==> config.mk <==
export PLATFORM = ihp-sg13g2
export DESIGN_NAME = id_ex_stage_flat
export DESIGN_NICKNAME = d
export VERILOG_FILES = /design/src/rtl/pipeline_pkg.sv /design/src/rtl/id_ex_stage_if.sv /design/src/rtl/hazard_detection_unit.sv /design/src/rtl/id_ex_stage.sv /design/src/flat_wrapper.sv
export SDC_FILE = /design/constraint.sdc
export NUM_CORES = 1
export LEC_CHECK = 0
export ABC_AREA = 1
export CAP_MARGIN = 20
export CORE_MARGIN = 22
export CORE_UTILIZATION = 30
export CTS_CLUSTER_DIAMETER = 200
export DETAILED_ROUTE_END_ITERATION = 6
export DONT_BUFFER_PORTS = 1
export PLACE_DENSITY = 0.46
export SYNTH_ARGS = -nofsm -noshare
export SYNTH_HDL_FRONTEND = slang
export SYNTH_SLANG_ARGS = --single-unit
==> constraint.sdc <==
create_clock -name clk -period 1.1 [get_ports clk]
set_input_delay 0.22 -clock clk [delete_from_list [all_inputs] [get_ports clk]]
set_output_delay 0.22 -clock clk [all_outputs]
set_load 0.02 [all_outputs]
==> src/rtl/pipeline_pkg.sv <==
// Shared definitions for the five-stage MIPS pipeline: opcodes, ALUOp classes,
// the ID/EX control bundle and default datapath widths.
package pipeline_pkg;

  localparam int DATA_W_DEF = 32;
  localparam int REG_W_DEF  = 5;

  localparam logic [5:0] OP_RTYPE = 6'b000000;
  localparam logic [5:0] OP_LW    = 6'b100011;
  localparam logic [5:0] OP_SW    = 6'b101011;
  localparam logic [5:0] OP_BEQ   = 6'b000100;

  typedef enum logic [1:0] {
    ALU_ADD   = 2'b00,
    ALU_SUB   = 2'b01,
    ALU_FUNCT = 2'b10
  } alu_op_e;

  // Registered control bundle of the EX slot; an all-zero value is a bubble.
  typedef struct packed {
    logic    valid;
    logic    reg_dst;
    logic    alu_src;
    logic    mem_to_reg;
    logic    reg_write;
    logic    mem_read;
    logic    mem_write;
    logic    branch;
    alu_op_e alu_op;
  } ctrl_t;

  localparam int CTRL_W = $bits(ctrl_t);

endpackage

==> src/rtl/id_ex_stage_if.sv <==
// Signal bundle between the ID stage (decoder, register file) and the ID/EX register.
interface id_ex_stage_if #(
  parameter int DATA_W = pipeline_pkg::DATA_W_DEF,
  parameter int REG_W  = pipeline_pkg::REG_W_DEF
);
  logic              RegDst_in, ALUSrc_in, MemToReg_in, RegWrite_in;
  logic              MemRead_in, MemWrite_in, Branch_in;
  logic [1:0]        ALUOp_in;
  logic [DATA_W-1:0] pc_plus4_in, read_data1_in, read_data2_in, sign_ext_in;
  logic [REG_W-1:0]  rs_in, rt_in, rd_in;
  logic              flush_in;

  logic              RegDst_out, ALUSrc_out, MemToReg_out, RegWrite_out;
  logic              MemRead_out, MemWrite_out, Branch_out;
  logic [1:0]        ALUOp_out;
  logic [DATA_W-1:0] pc_plus4_out, read_data1_out, read_data2_out, sign_ext_out;
  logic [REG_W-1:0]  rs_out, rt_out, rd_out;
  logic              valid_out;

  // No valid/ready pair: stall_out is a hold request, and upstream must keep PC
  // and IF/ID unchanged in any cycle it is high (PCWrite_out/IFIDWrite_out low).
  logic              stall_out, PCWrite_out, IFIDWrite_out;

  modport master (
    output RegDst_in, ALUSrc_in, MemToReg_in, RegWrite_in, MemRead_in, MemWrite_in,
           Branch_in, ALUOp_in, pc_plus4_in, read_data1_in, read_data2_in,
           sign_ext_in, rs_in, rt_in, rd_in, flush_in,
    input  RegDst_out, ALUSrc_out, MemToReg_out, RegWrite_out, MemRead_out,
           MemWrite_out, Branch_out, ALUOp_out, pc_plus4_out, read_data1_out,
           read_data2_out, sign_ext_out, rs_out, rt_out, rd_out, valid_out,
           stall_out, PCWrite_out, IFIDWrite_out
  );

  modport slave (
    input  RegDst_in, ALUSrc_in, MemToReg_in, RegWrite_in, MemRead_in, MemWrite_in,
           Branch_in, ALUOp_in, pc_plus4_in, read_data1_in, read_data2_in,
           sign_ext_in, rs_in, rt_in, rd_in, flush_in,
    output RegDst_out, ALUSrc_out, MemToReg_out, RegWrite_out, MemRead_out,
           MemWrite_out, Branch_out, ALUOp_out, pc_plus4_out, read_data1_out,
           read_data2_out, sign_ext_out, rs_out, rt_out, rd_out, valid_out,
           stall_out, PCWrite_out, IFIDWrite_out
  );
endinterface

==> src/rtl/hazard_detection_unit.sv <==
// Combinational load-use detector: a valid load in EX whose destination rt is
// read by the instruction in ID forces a one-cycle stall.
module hazard_detection_unit #(
  parameter int REG_W = pipeline_pkg::REG_W_DEF
) (
  input  logic             MemRead_out,
  input  logic             valid_out,
  input  logic [REG_W-1:0] rt_out,
  input  logic [REG_W-1:0] rs_in,
  input  logic [REG_W-1:0] rt_in,
  output logic             stall_out,
  output logic             PCWrite_out,
  output logic             IFIDWrite_out
);

  // rt_in is compared regardless of opcode; the occasional extra stall is accepted.
  assign stall_out = valid_out & MemRead_out & (rt_out != '0) &
                     ((rt_out == rs_in) | (rt_out == rt_in));

  assign PCWrite_out   = ~stall_out;
  assign IFIDWrite_out = ~stall_out;

endmodule

==> src/rtl/id_ex_stage.sv <==
// ID/EX pipeline register with bubble injection on flush or load-use stall.
module id_ex_stage
  import pipeline_pkg::*;
#(
  parameter int DATA_W = DATA_W_DEF,
  parameter int REG_W  = REG_W_DEF
) (
  input  logic        clk,
  input  logic        reset,
  id_ex_stage_if.slave bus
);

  ctrl_t             ctrl_q, ctrl_d;
  logic [DATA_W-1:0] pc_plus4_q, read_data1_q, read_data2_q, sign_ext_q;
  logic [REG_W-1:0]  rs_q, rt_q, rd_q;
  logic              stall, pc_write, ifid_write;
  logic              bubble;

  hazard_detection_unit #(.REG_W(REG_W)) u_hazard (
    .MemRead_out   (ctrl_q.mem_read),
    .valid_out     (ctrl_q.valid),
    .rt_out        (rt_q),
    .rs_in         (bus.rs_in),
    .rt_in         (bus.rt_in),
    .stall_out     (stall),
    .PCWrite_out   (pc_write),
    .IFIDWrite_out (ifid_write)
  );

  assign bubble = bus.flush_in | stall;

  always_comb begin
    ctrl_d            = '0;
    ctrl_d.valid      = 1'b1;
    ctrl_d.reg_dst    = bus.RegDst_in;
    ctrl_d.alu_src    = bus.ALUSrc_in;
    ctrl_d.mem_to_reg = bus.MemToReg_in;
    ctrl_d.reg_write  = bus.RegWrite_in;
    ctrl_d.mem_read   = bus.MemRead_in;
    ctrl_d.mem_write  = bus.MemWrite_in;
    ctrl_d.branch     = bus.Branch_in;
    ctrl_d.alu_op     = alu_op_e'(bus.ALUOp_in);
    if (bubble) ctrl_d = '0;
  end

  // Data and specifiers load even on a bubble; with valid low nobody consumes them.
  always_ff @(posedge clk) begin
    if (reset) begin
      ctrl_q       <= '0;
      pc_plus4_q   <= '0;
      read_data1_q <= '0;
      read_data2_q <= '0;
      sign_ext_q   <= '0;
      rs_q         <= '0;
      rt_q         <= '0;
      rd_q         <= '0;
    end else begin
      ctrl_q       <= ctrl_d;
      pc_plus4_q   <= bus.pc_plus4_in;
      read_data1_q <= bus.read_data1_in;
      read_data2_q <= bus.read_data2_in;
      sign_ext_q   <= bus.sign_ext_in;
      rs_q         <= bus.rs_in;
      rt_q         <= bus.rt_in;
      rd_q         <= bus.rd_in;
    end
  end

  assign bus.RegDst_out     = ctrl_q.reg_dst;
  assign bus.ALUSrc_out     = ctrl_q.alu_src;
  assign bus.MemToReg_out   = ctrl_q.mem_to_reg;
  assign bus.RegWrite_out   = ctrl_q.reg_write;
  assign bus.MemRead_out    = ctrl_q.mem_read;
  assign bus.MemWrite_out   = ctrl_q.mem_write;
  assign bus.Branch_out     = ctrl_q.branch;
  assign bus.ALUOp_out      = ctrl_q.alu_op;
  assign bus.valid_out      = ctrl_q.valid;
  assign bus.pc_plus4_out   = pc_plus4_q;
  assign bus.read_data1_out = read_data1_q;
  assign bus.read_data2_out = read_data2_q;
  assign bus.sign_ext_out   = sign_ext_q;
  assign bus.rs_out         = rs_q;
  assign bus.rt_out         = rt_q;
  assign bus.rd_out         = rd_q;
  assign bus.stall_out      = stall;
  assign bus.PCWrite_out    = pc_write;
  assign bus.IFIDWrite_out  = ifid_write;

endmodule

==> src/flat_wrapper.sv <==
// flat-port wrapper written by rule: the top's interface ports become plain ports
module id_ex_stage_flat import pipeline_pkg::*;
#(
  parameter int DATA_W = DATA_W_DEF,
  parameter int REG_W  = REG_W_DEF
)
  (clk, reset, bus_RegDst_in, bus_ALUSrc_in, bus_MemToReg_in, bus_RegWrite_in, bus_MemRead_in, bus_MemWrite_in, bus_Branch_in, bus_ALUOp_in, bus_pc_plus4_in, bus_read_data1_in, bus_read_data2_in, bus_sign_ext_in, bus_rs_in, bus_rt_in, bus_rd_in, bus_flush_in, bus_RegDst_out, bus_ALUSrc_out, bus_MemToReg_out, bus_RegWrite_out, bus_MemRead_out, bus_MemWrite_out, bus_Branch_out, bus_ALUOp_out, bus_pc_plus4_out, bus_read_data1_out, bus_read_data2_out, bus_sign_ext_out, bus_rs_out, bus_rt_out, bus_rd_out, bus_valid_out, bus_stall_out, bus_PCWrite_out, bus_IFIDWrite_out);
  id_ex_stage_if #(.DATA_W(DATA_W), .REG_W(REG_W)) bus_i ();
  input  logic clk;
  input  logic reset;
  input wire logic [$bits(bus_i.RegDst_in)-1:0] bus_RegDst_in;
  input wire logic [$bits(bus_i.ALUSrc_in)-1:0] bus_ALUSrc_in;
  input wire logic [$bits(bus_i.MemToReg_in)-1:0] bus_MemToReg_in;
  input wire logic [$bits(bus_i.RegWrite_in)-1:0] bus_RegWrite_in;
  input wire logic [$bits(bus_i.MemRead_in)-1:0] bus_MemRead_in;
  input wire logic [$bits(bus_i.MemWrite_in)-1:0] bus_MemWrite_in;
  input wire logic [$bits(bus_i.Branch_in)-1:0] bus_Branch_in;
  input wire logic [$bits(bus_i.ALUOp_in)-1:0] bus_ALUOp_in;
  input wire logic [$bits(bus_i.pc_plus4_in)-1:0] bus_pc_plus4_in;
  input wire logic [$bits(bus_i.read_data1_in)-1:0] bus_read_data1_in;
  input wire logic [$bits(bus_i.read_data2_in)-1:0] bus_read_data2_in;
  input wire logic [$bits(bus_i.sign_ext_in)-1:0] bus_sign_ext_in;
  input wire logic [$bits(bus_i.rs_in)-1:0] bus_rs_in;
  input wire logic [$bits(bus_i.rt_in)-1:0] bus_rt_in;
  input wire logic [$bits(bus_i.rd_in)-1:0] bus_rd_in;
  input wire logic [$bits(bus_i.flush_in)-1:0] bus_flush_in;
  output wire logic [$bits(bus_i.RegDst_out)-1:0] bus_RegDst_out;
  output wire logic [$bits(bus_i.ALUSrc_out)-1:0] bus_ALUSrc_out;
  output wire logic [$bits(bus_i.MemToReg_out)-1:0] bus_MemToReg_out;
  output wire logic [$bits(bus_i.RegWrite_out)-1:0] bus_RegWrite_out;
  output wire logic [$bits(bus_i.MemRead_out)-1:0] bus_MemRead_out;
  output wire logic [$bits(bus_i.MemWrite_out)-1:0] bus_MemWrite_out;
  output wire logic [$bits(bus_i.Branch_out)-1:0] bus_Branch_out;
  output wire logic [$bits(bus_i.ALUOp_out)-1:0] bus_ALUOp_out;
  output wire logic [$bits(bus_i.pc_plus4_out)-1:0] bus_pc_plus4_out;
  output wire logic [$bits(bus_i.read_data1_out)-1:0] bus_read_data1_out;
  output wire logic [$bits(bus_i.read_data2_out)-1:0] bus_read_data2_out;
  output wire logic [$bits(bus_i.sign_ext_out)-1:0] bus_sign_ext_out;
  output wire logic [$bits(bus_i.rs_out)-1:0] bus_rs_out;
  output wire logic [$bits(bus_i.rt_out)-1:0] bus_rt_out;
  output wire logic [$bits(bus_i.rd_out)-1:0] bus_rd_out;
  output wire logic [$bits(bus_i.valid_out)-1:0] bus_valid_out;
  output wire logic [$bits(bus_i.stall_out)-1:0] bus_stall_out;
  output wire logic [$bits(bus_i.PCWrite_out)-1:0] bus_PCWrite_out;
  output wire logic [$bits(bus_i.IFIDWrite_out)-1:0] bus_IFIDWrite_out;
  assign bus_i.RegDst_in = bus_RegDst_in;
  assign bus_i.ALUSrc_in = bus_ALUSrc_in;
  assign bus_i.MemToReg_in = bus_MemToReg_in;
  assign bus_i.RegWrite_in = bus_RegWrite_in;
  assign bus_i.MemRead_in = bus_MemRead_in;
  assign bus_i.MemWrite_in = bus_MemWrite_in;
  assign bus_i.Branch_in = bus_Branch_in;
  assign bus_i.ALUOp_in = bus_ALUOp_in;
  assign bus_i.pc_plus4_in = bus_pc_plus4_in;
  assign bus_i.read_data1_in = bus_read_data1_in;
  assign bus_i.read_data2_in = bus_read_data2_in;
  assign bus_i.sign_ext_in = bus_sign_ext_in;
  assign bus_i.rs_in = bus_rs_in;
  assign bus_i.rt_in = bus_rt_in;
  assign bus_i.rd_in = bus_rd_in;
  assign bus_i.flush_in = bus_flush_in;
  assign bus_RegDst_out = bus_i.RegDst_out;
  assign bus_ALUSrc_out = bus_i.ALUSrc_out;
  assign bus_MemToReg_out = bus_i.MemToReg_out;
  assign bus_RegWrite_out = bus_i.RegWrite_out;
  assign bus_MemRead_out = bus_i.MemRead_out;
  assign bus_MemWrite_out = bus_i.MemWrite_out;
  assign bus_Branch_out = bus_i.Branch_out;
  assign bus_ALUOp_out = bus_i.ALUOp_out;
  assign bus_pc_plus4_out = bus_i.pc_plus4_out;
  assign bus_read_data1_out = bus_i.read_data1_out;
  assign bus_read_data2_out = bus_i.read_data2_out;
  assign bus_sign_ext_out = bus_i.sign_ext_out;
  assign bus_rs_out = bus_i.rs_out;
  assign bus_rt_out = bus_i.rt_out;
  assign bus_rd_out = bus_i.rd_out;
  assign bus_valid_out = bus_i.valid_out;
  assign bus_stall_out = bus_i.stall_out;
  assign bus_PCWrite_out = bus_i.PCWrite_out;
  assign bus_IFIDWrite_out = bus_i.IFIDWrite_out;
  id_ex_stage #(.DATA_W(DATA_W), .REG_W(REG_W)) u_core (.clk(clk), .reset(reset), .bus(bus_i));
endmodule
==> impl_results.rst <==
.. list-table::
   :header-rows: 1

   * - Metric
     - Value
   * - Launch point of the worst hold path
     - reset
   * - Count of distinct cell types in the synthesized netlist
     - 14
   * - Data required time of the worst path
     - 0.88 ns
   * - Seq/Total Area, Yosys
     - 0.806
   * - Ranking of synthesized cells by instance count
     - dfrbpq_1 (153), nor2b_1 (151), buf_1 (15), nand2_1 (7), xnor2_1 (7)
   * - Worst max-slew margin expressed relative to the limit
     - 0.931
   * - Avg Synthesized Cell Area
     - roughly 26 µm²
   * - Maximum frequency from static timing analysis
     - ~740 MHz
   * - Violations in the final reports
     - hold timing, fanout limit, setup timing
   * - First-pass DRT Iterations
     - 4
   * - Clock input transition at the sequential cells of the worst setup and hold paths
     - about 0.030 ns
   * - Antenna Nets Post-Route
     - 0
   * - Count of input and output buffers
     - 0
   * - Placeable core area
     - around 31,000 µm²
   * - Congestion Overflow GR
     - 0
   * - Setup Skew
     - around 0.0037 ns
   * - Final setup fails
     - 13
   * - Number of cell instances on the worst register-to-register path
     - 14
   * - Post-detailed-route via-to-cell ratio
     - about 4.5
   * - Most common cell in the synthesized netlist
     - dfrbpq_1
   * - Arrival @ worst endpoint
     - 1.12 ns
   * - Maximum fanout count along the critical path
     - 3
   * - Row Count
     - 46
   * - Min-Delay Path Class
     - in -> reg
   * - Cell taking the most area after synthesis
     - dfrbpq_1
   * - Top-level I/O count
     - just over 300
   * - Number of CTS-inserted buffers
     - approximately 50
   * - Top cell type's share of synthesized area
     - 0.806
   * - Initial Util
     - 0.304
   * - Net count reported at finish
     - between 900 and 1,000
   * - Vias after detailed routing
     - 3,536
   * - Type of the worst setup path
     - reg -> out
   * - Reg2Reg Setup Slack
     - -0.21 ns
   * - Most used DFF post-synth
     - dfrbpq_1
   * - Post-Route Utilization
     - 0.511
   * - Run status
     - finished, violations left
   * - DIE HEIGHT
     - roughly 220 µm
   * - Max-slew violation count
     - 0
   * - Share of the cycle needed by the critical path after routing
     - 1.22
   * - Clock latency on the worst-skew pair
     - around 0.36 ns
   * - Largest cells by area after synthesis
     - dfrbpq_1 (81%), nor2b_1 (15%), buf_1 (1.2%)
   * - Post-Synthesis Cell Area
     - 9300 µm²
   * - Clock Path Buffers
     - 3
   * - Largest net degree at the start of global routing
     - between 100 and 150
   * - Clock root buffer
     - buf_8
   * - Start of the worst register-to-register path
     - u_core.bus.rt_out[4]
   * - Mapped Cells
     - 351
   * - Inserted tap cell count
     - 0
   * - Worst Hold End
     - u_core.bus.read_data2_out[13]
   * - Final setup TNS
     - -2.57 ns
   * - Destination of the worst register-to-register timing path
     - u_core.bus.ALUOp_out[1]
   * - Syn-to-layout area delta
     - 67.8%
   * - Lkg Pwr
     - about 1.1 µW
   * - Number of levels the H-tree was split into
     - 5
   * - Count of maximum capacitance violations
     - 0
   * - Number of warnings issued by yosys
     - 1
   * - Time the final worst path needs with I/O delays and setup
     - approximately 1.3 ns
   * - Final-layout worst hold slack
     - -0.0615 ns
   * - Peak supply drop
     - ~8.5 mV
   * - Width of the die
     - around 220 µm
   * - Routed Wire Length
     - ~26,000 µm
   * - DRC violations left
     - 0
   * - TritonCTS clock tree
     - done
   * - Vias in the first global route
     - ~3,400
   * - RSZ-0062 raised after global routing
     - true
   * - Post-DP HPWL
     - between 15,000 and 20,000 µm
   * - Final Wtd Congestion
     - between 0.6 and 0.7
   * - Max-fanout violation count
     - 1
   * - Instance count along the most critical hold path
     - 1
   * - Die ar.
     - around 48,000 µm²
   * - Detailed router's first-iteration violation count
     - 145
   * - Sort of element at the start of the critical path
     - register
   * - Initial antenna violation count
     - 0
   * - Routed wirelength normalized by instance count
     - 33.7 µm
   * - # clock sinks
     - approximately 150
   * - Type of destination of the critical path
     - output port
   * - Crit path setup slack, layout
     - -0.242 ns
   * - Fraction of layout instances using a drive strength above 1
     - 0.0803
   * - Slew @ Worst Pin
     - between 0.15 and 0.2 ns
   * - Post-synthesis register bit count
     - around 150
   * - # diodes
     - 0
   * - Final Hold Fails
     - 75
   * - Areal power density over the cells
     - slightly below 1000 nW/µm²
   * - First-pass GRT wire length
     - ~33,000 µm
   * - Global-route total usage across every layer
     - 0.0666
placed cells by master (no fill, tap or decap):
cell type and n:
buf_16 16, tiehi 153, inv_2 1, buf_1 20, dfrbpq_1 148, nor3_1 1
buf_8 34, nor2b_2 1, xor2_1 3, inv_1 8, nor2_1 4, xnor2_1 7
dfrbpq_2 5, nor2_2 1, dlygate4sd3_1 219, a21oi_1 1, nand2_2 2, buf_2 3
nor2b_1 151, nand2_1 7
flip-flops by register name, indices dropped and copies added (netlist names):
register / cells
u_core.bus.pc_plus4_out: 32
u_core.bus.read_data1_out: 32
u_core.bus.read_data2_out: 32
u_core.bus.sign_ext_out: 32
u_core.bus.rd_out: 5
u_core.bus.rs_out: 5
u_core.bus.rt_out: 5
u_core.bus.ALUOp_out: 2
u_core.bus.ALUSrc_out: 1
u_core.bus.Branch_out: 1
u_core.bus.MemRead_out: 1
u_core.bus.MemToReg_out: 1
u_core.bus.MemWrite_out: 1
u_core.bus.RegDst_out: 1
u_core.bus.RegWrite_out: 1
u_core.bus.valid_out: 1
logic make-up (layout without fill, tap and decap cells):
logic type,count (synthesis),count (layout),share of synthesized area
xor+xnor,10,10,0.0156
compound gates,1,1,0.000976
other cells,1,153,0.000781
flops,153,153,0.806
buf+inv,19,301,0.0148
simple gates,167,167,0.161
final cells by class:
type                    count  area [µm²]
inverters                   2        12.7
fillers                  1569       14900
clock buffers              49        1500
tie cells                 153        1110
repair buffers            243        3770
multi-input cells         178        1660
flip-flops and latches    153        7500
clock inverters             7        38.1
per-layer routing:
metal	part of all wire	routed length [µm]	global-route usage	vias to the layer above
Metal5	0	0	0	-
Metal1	-	-	-	1913
Metal2	0.55	14500	0.161	1611
Metal3	0.45	11900	0.110	12
Metal4	0.0037	97	0.00128	0
power breakdown:
part	total, µW	switching, µW	internal (µW)
clock	6180	1850	4320
combinational	763	200	563
sequential	8080	269	7810
total	15000	2320	12700
repair_timing:
action	in CTS	in global routing
resized for setup	9	2
cloned	0	0
hold buffers	114	105
pin swaps	9	1
setup buffers	13	4
endpoints found under the hold margin	152	89
endpoints found under the setup margin	3	14
how the worst max path moves through the flow:
stage / from / depth (start not counted) / endpoint
after detailed placement: u_core.bus.rt_out[4] / 9 / u_core.bus.MemWrite_out
after CTS: u_core.bus.rt_out[2] / 7 / bus_IFIDWrite_out
after global routing: u_core.bus.rt_out[4] / 7 / bus_IFIDWrite_out
after floorplan: u_core.bus.rt_out[3] / 7 / bus_PCWrite_out
final: u_core.bus.rt_out[4] / 7 / bus_IFIDWrite_out
after global placement: u_core.bus.rt_out[0] / 7 / bus_IFIDWrite_out
worst max-delay path, cell delays in order (launching register included):
cell	delay (ns)
dfrbpq_2	0.19
xnor2_1	0.10
nand2_1	0.09
nor2_2	0.06
nand2_1	0.06
nand2_1	0.05
nand2_2	0.10
buf_8	0.12
per-stage QoR:
step	setup slack, ns	total power (µW)	instances	hold WS (ns)	cell area, µm²
2_1_floorplan	0.0703	8310	503	0.310	10400
3_3_place_gp	0.116	8380	493	0.311	10300
3_5_place_dp	0.110	8380	493	0.311	10300
4_1_cts	-0.212	14900	676	-0.0790	13900
5_1_grt	-0.328	15500	785	-0.00916	15600
6_report	-0.242	15000	785	-0.0615	15600
(Power assumes the default switching activity.)
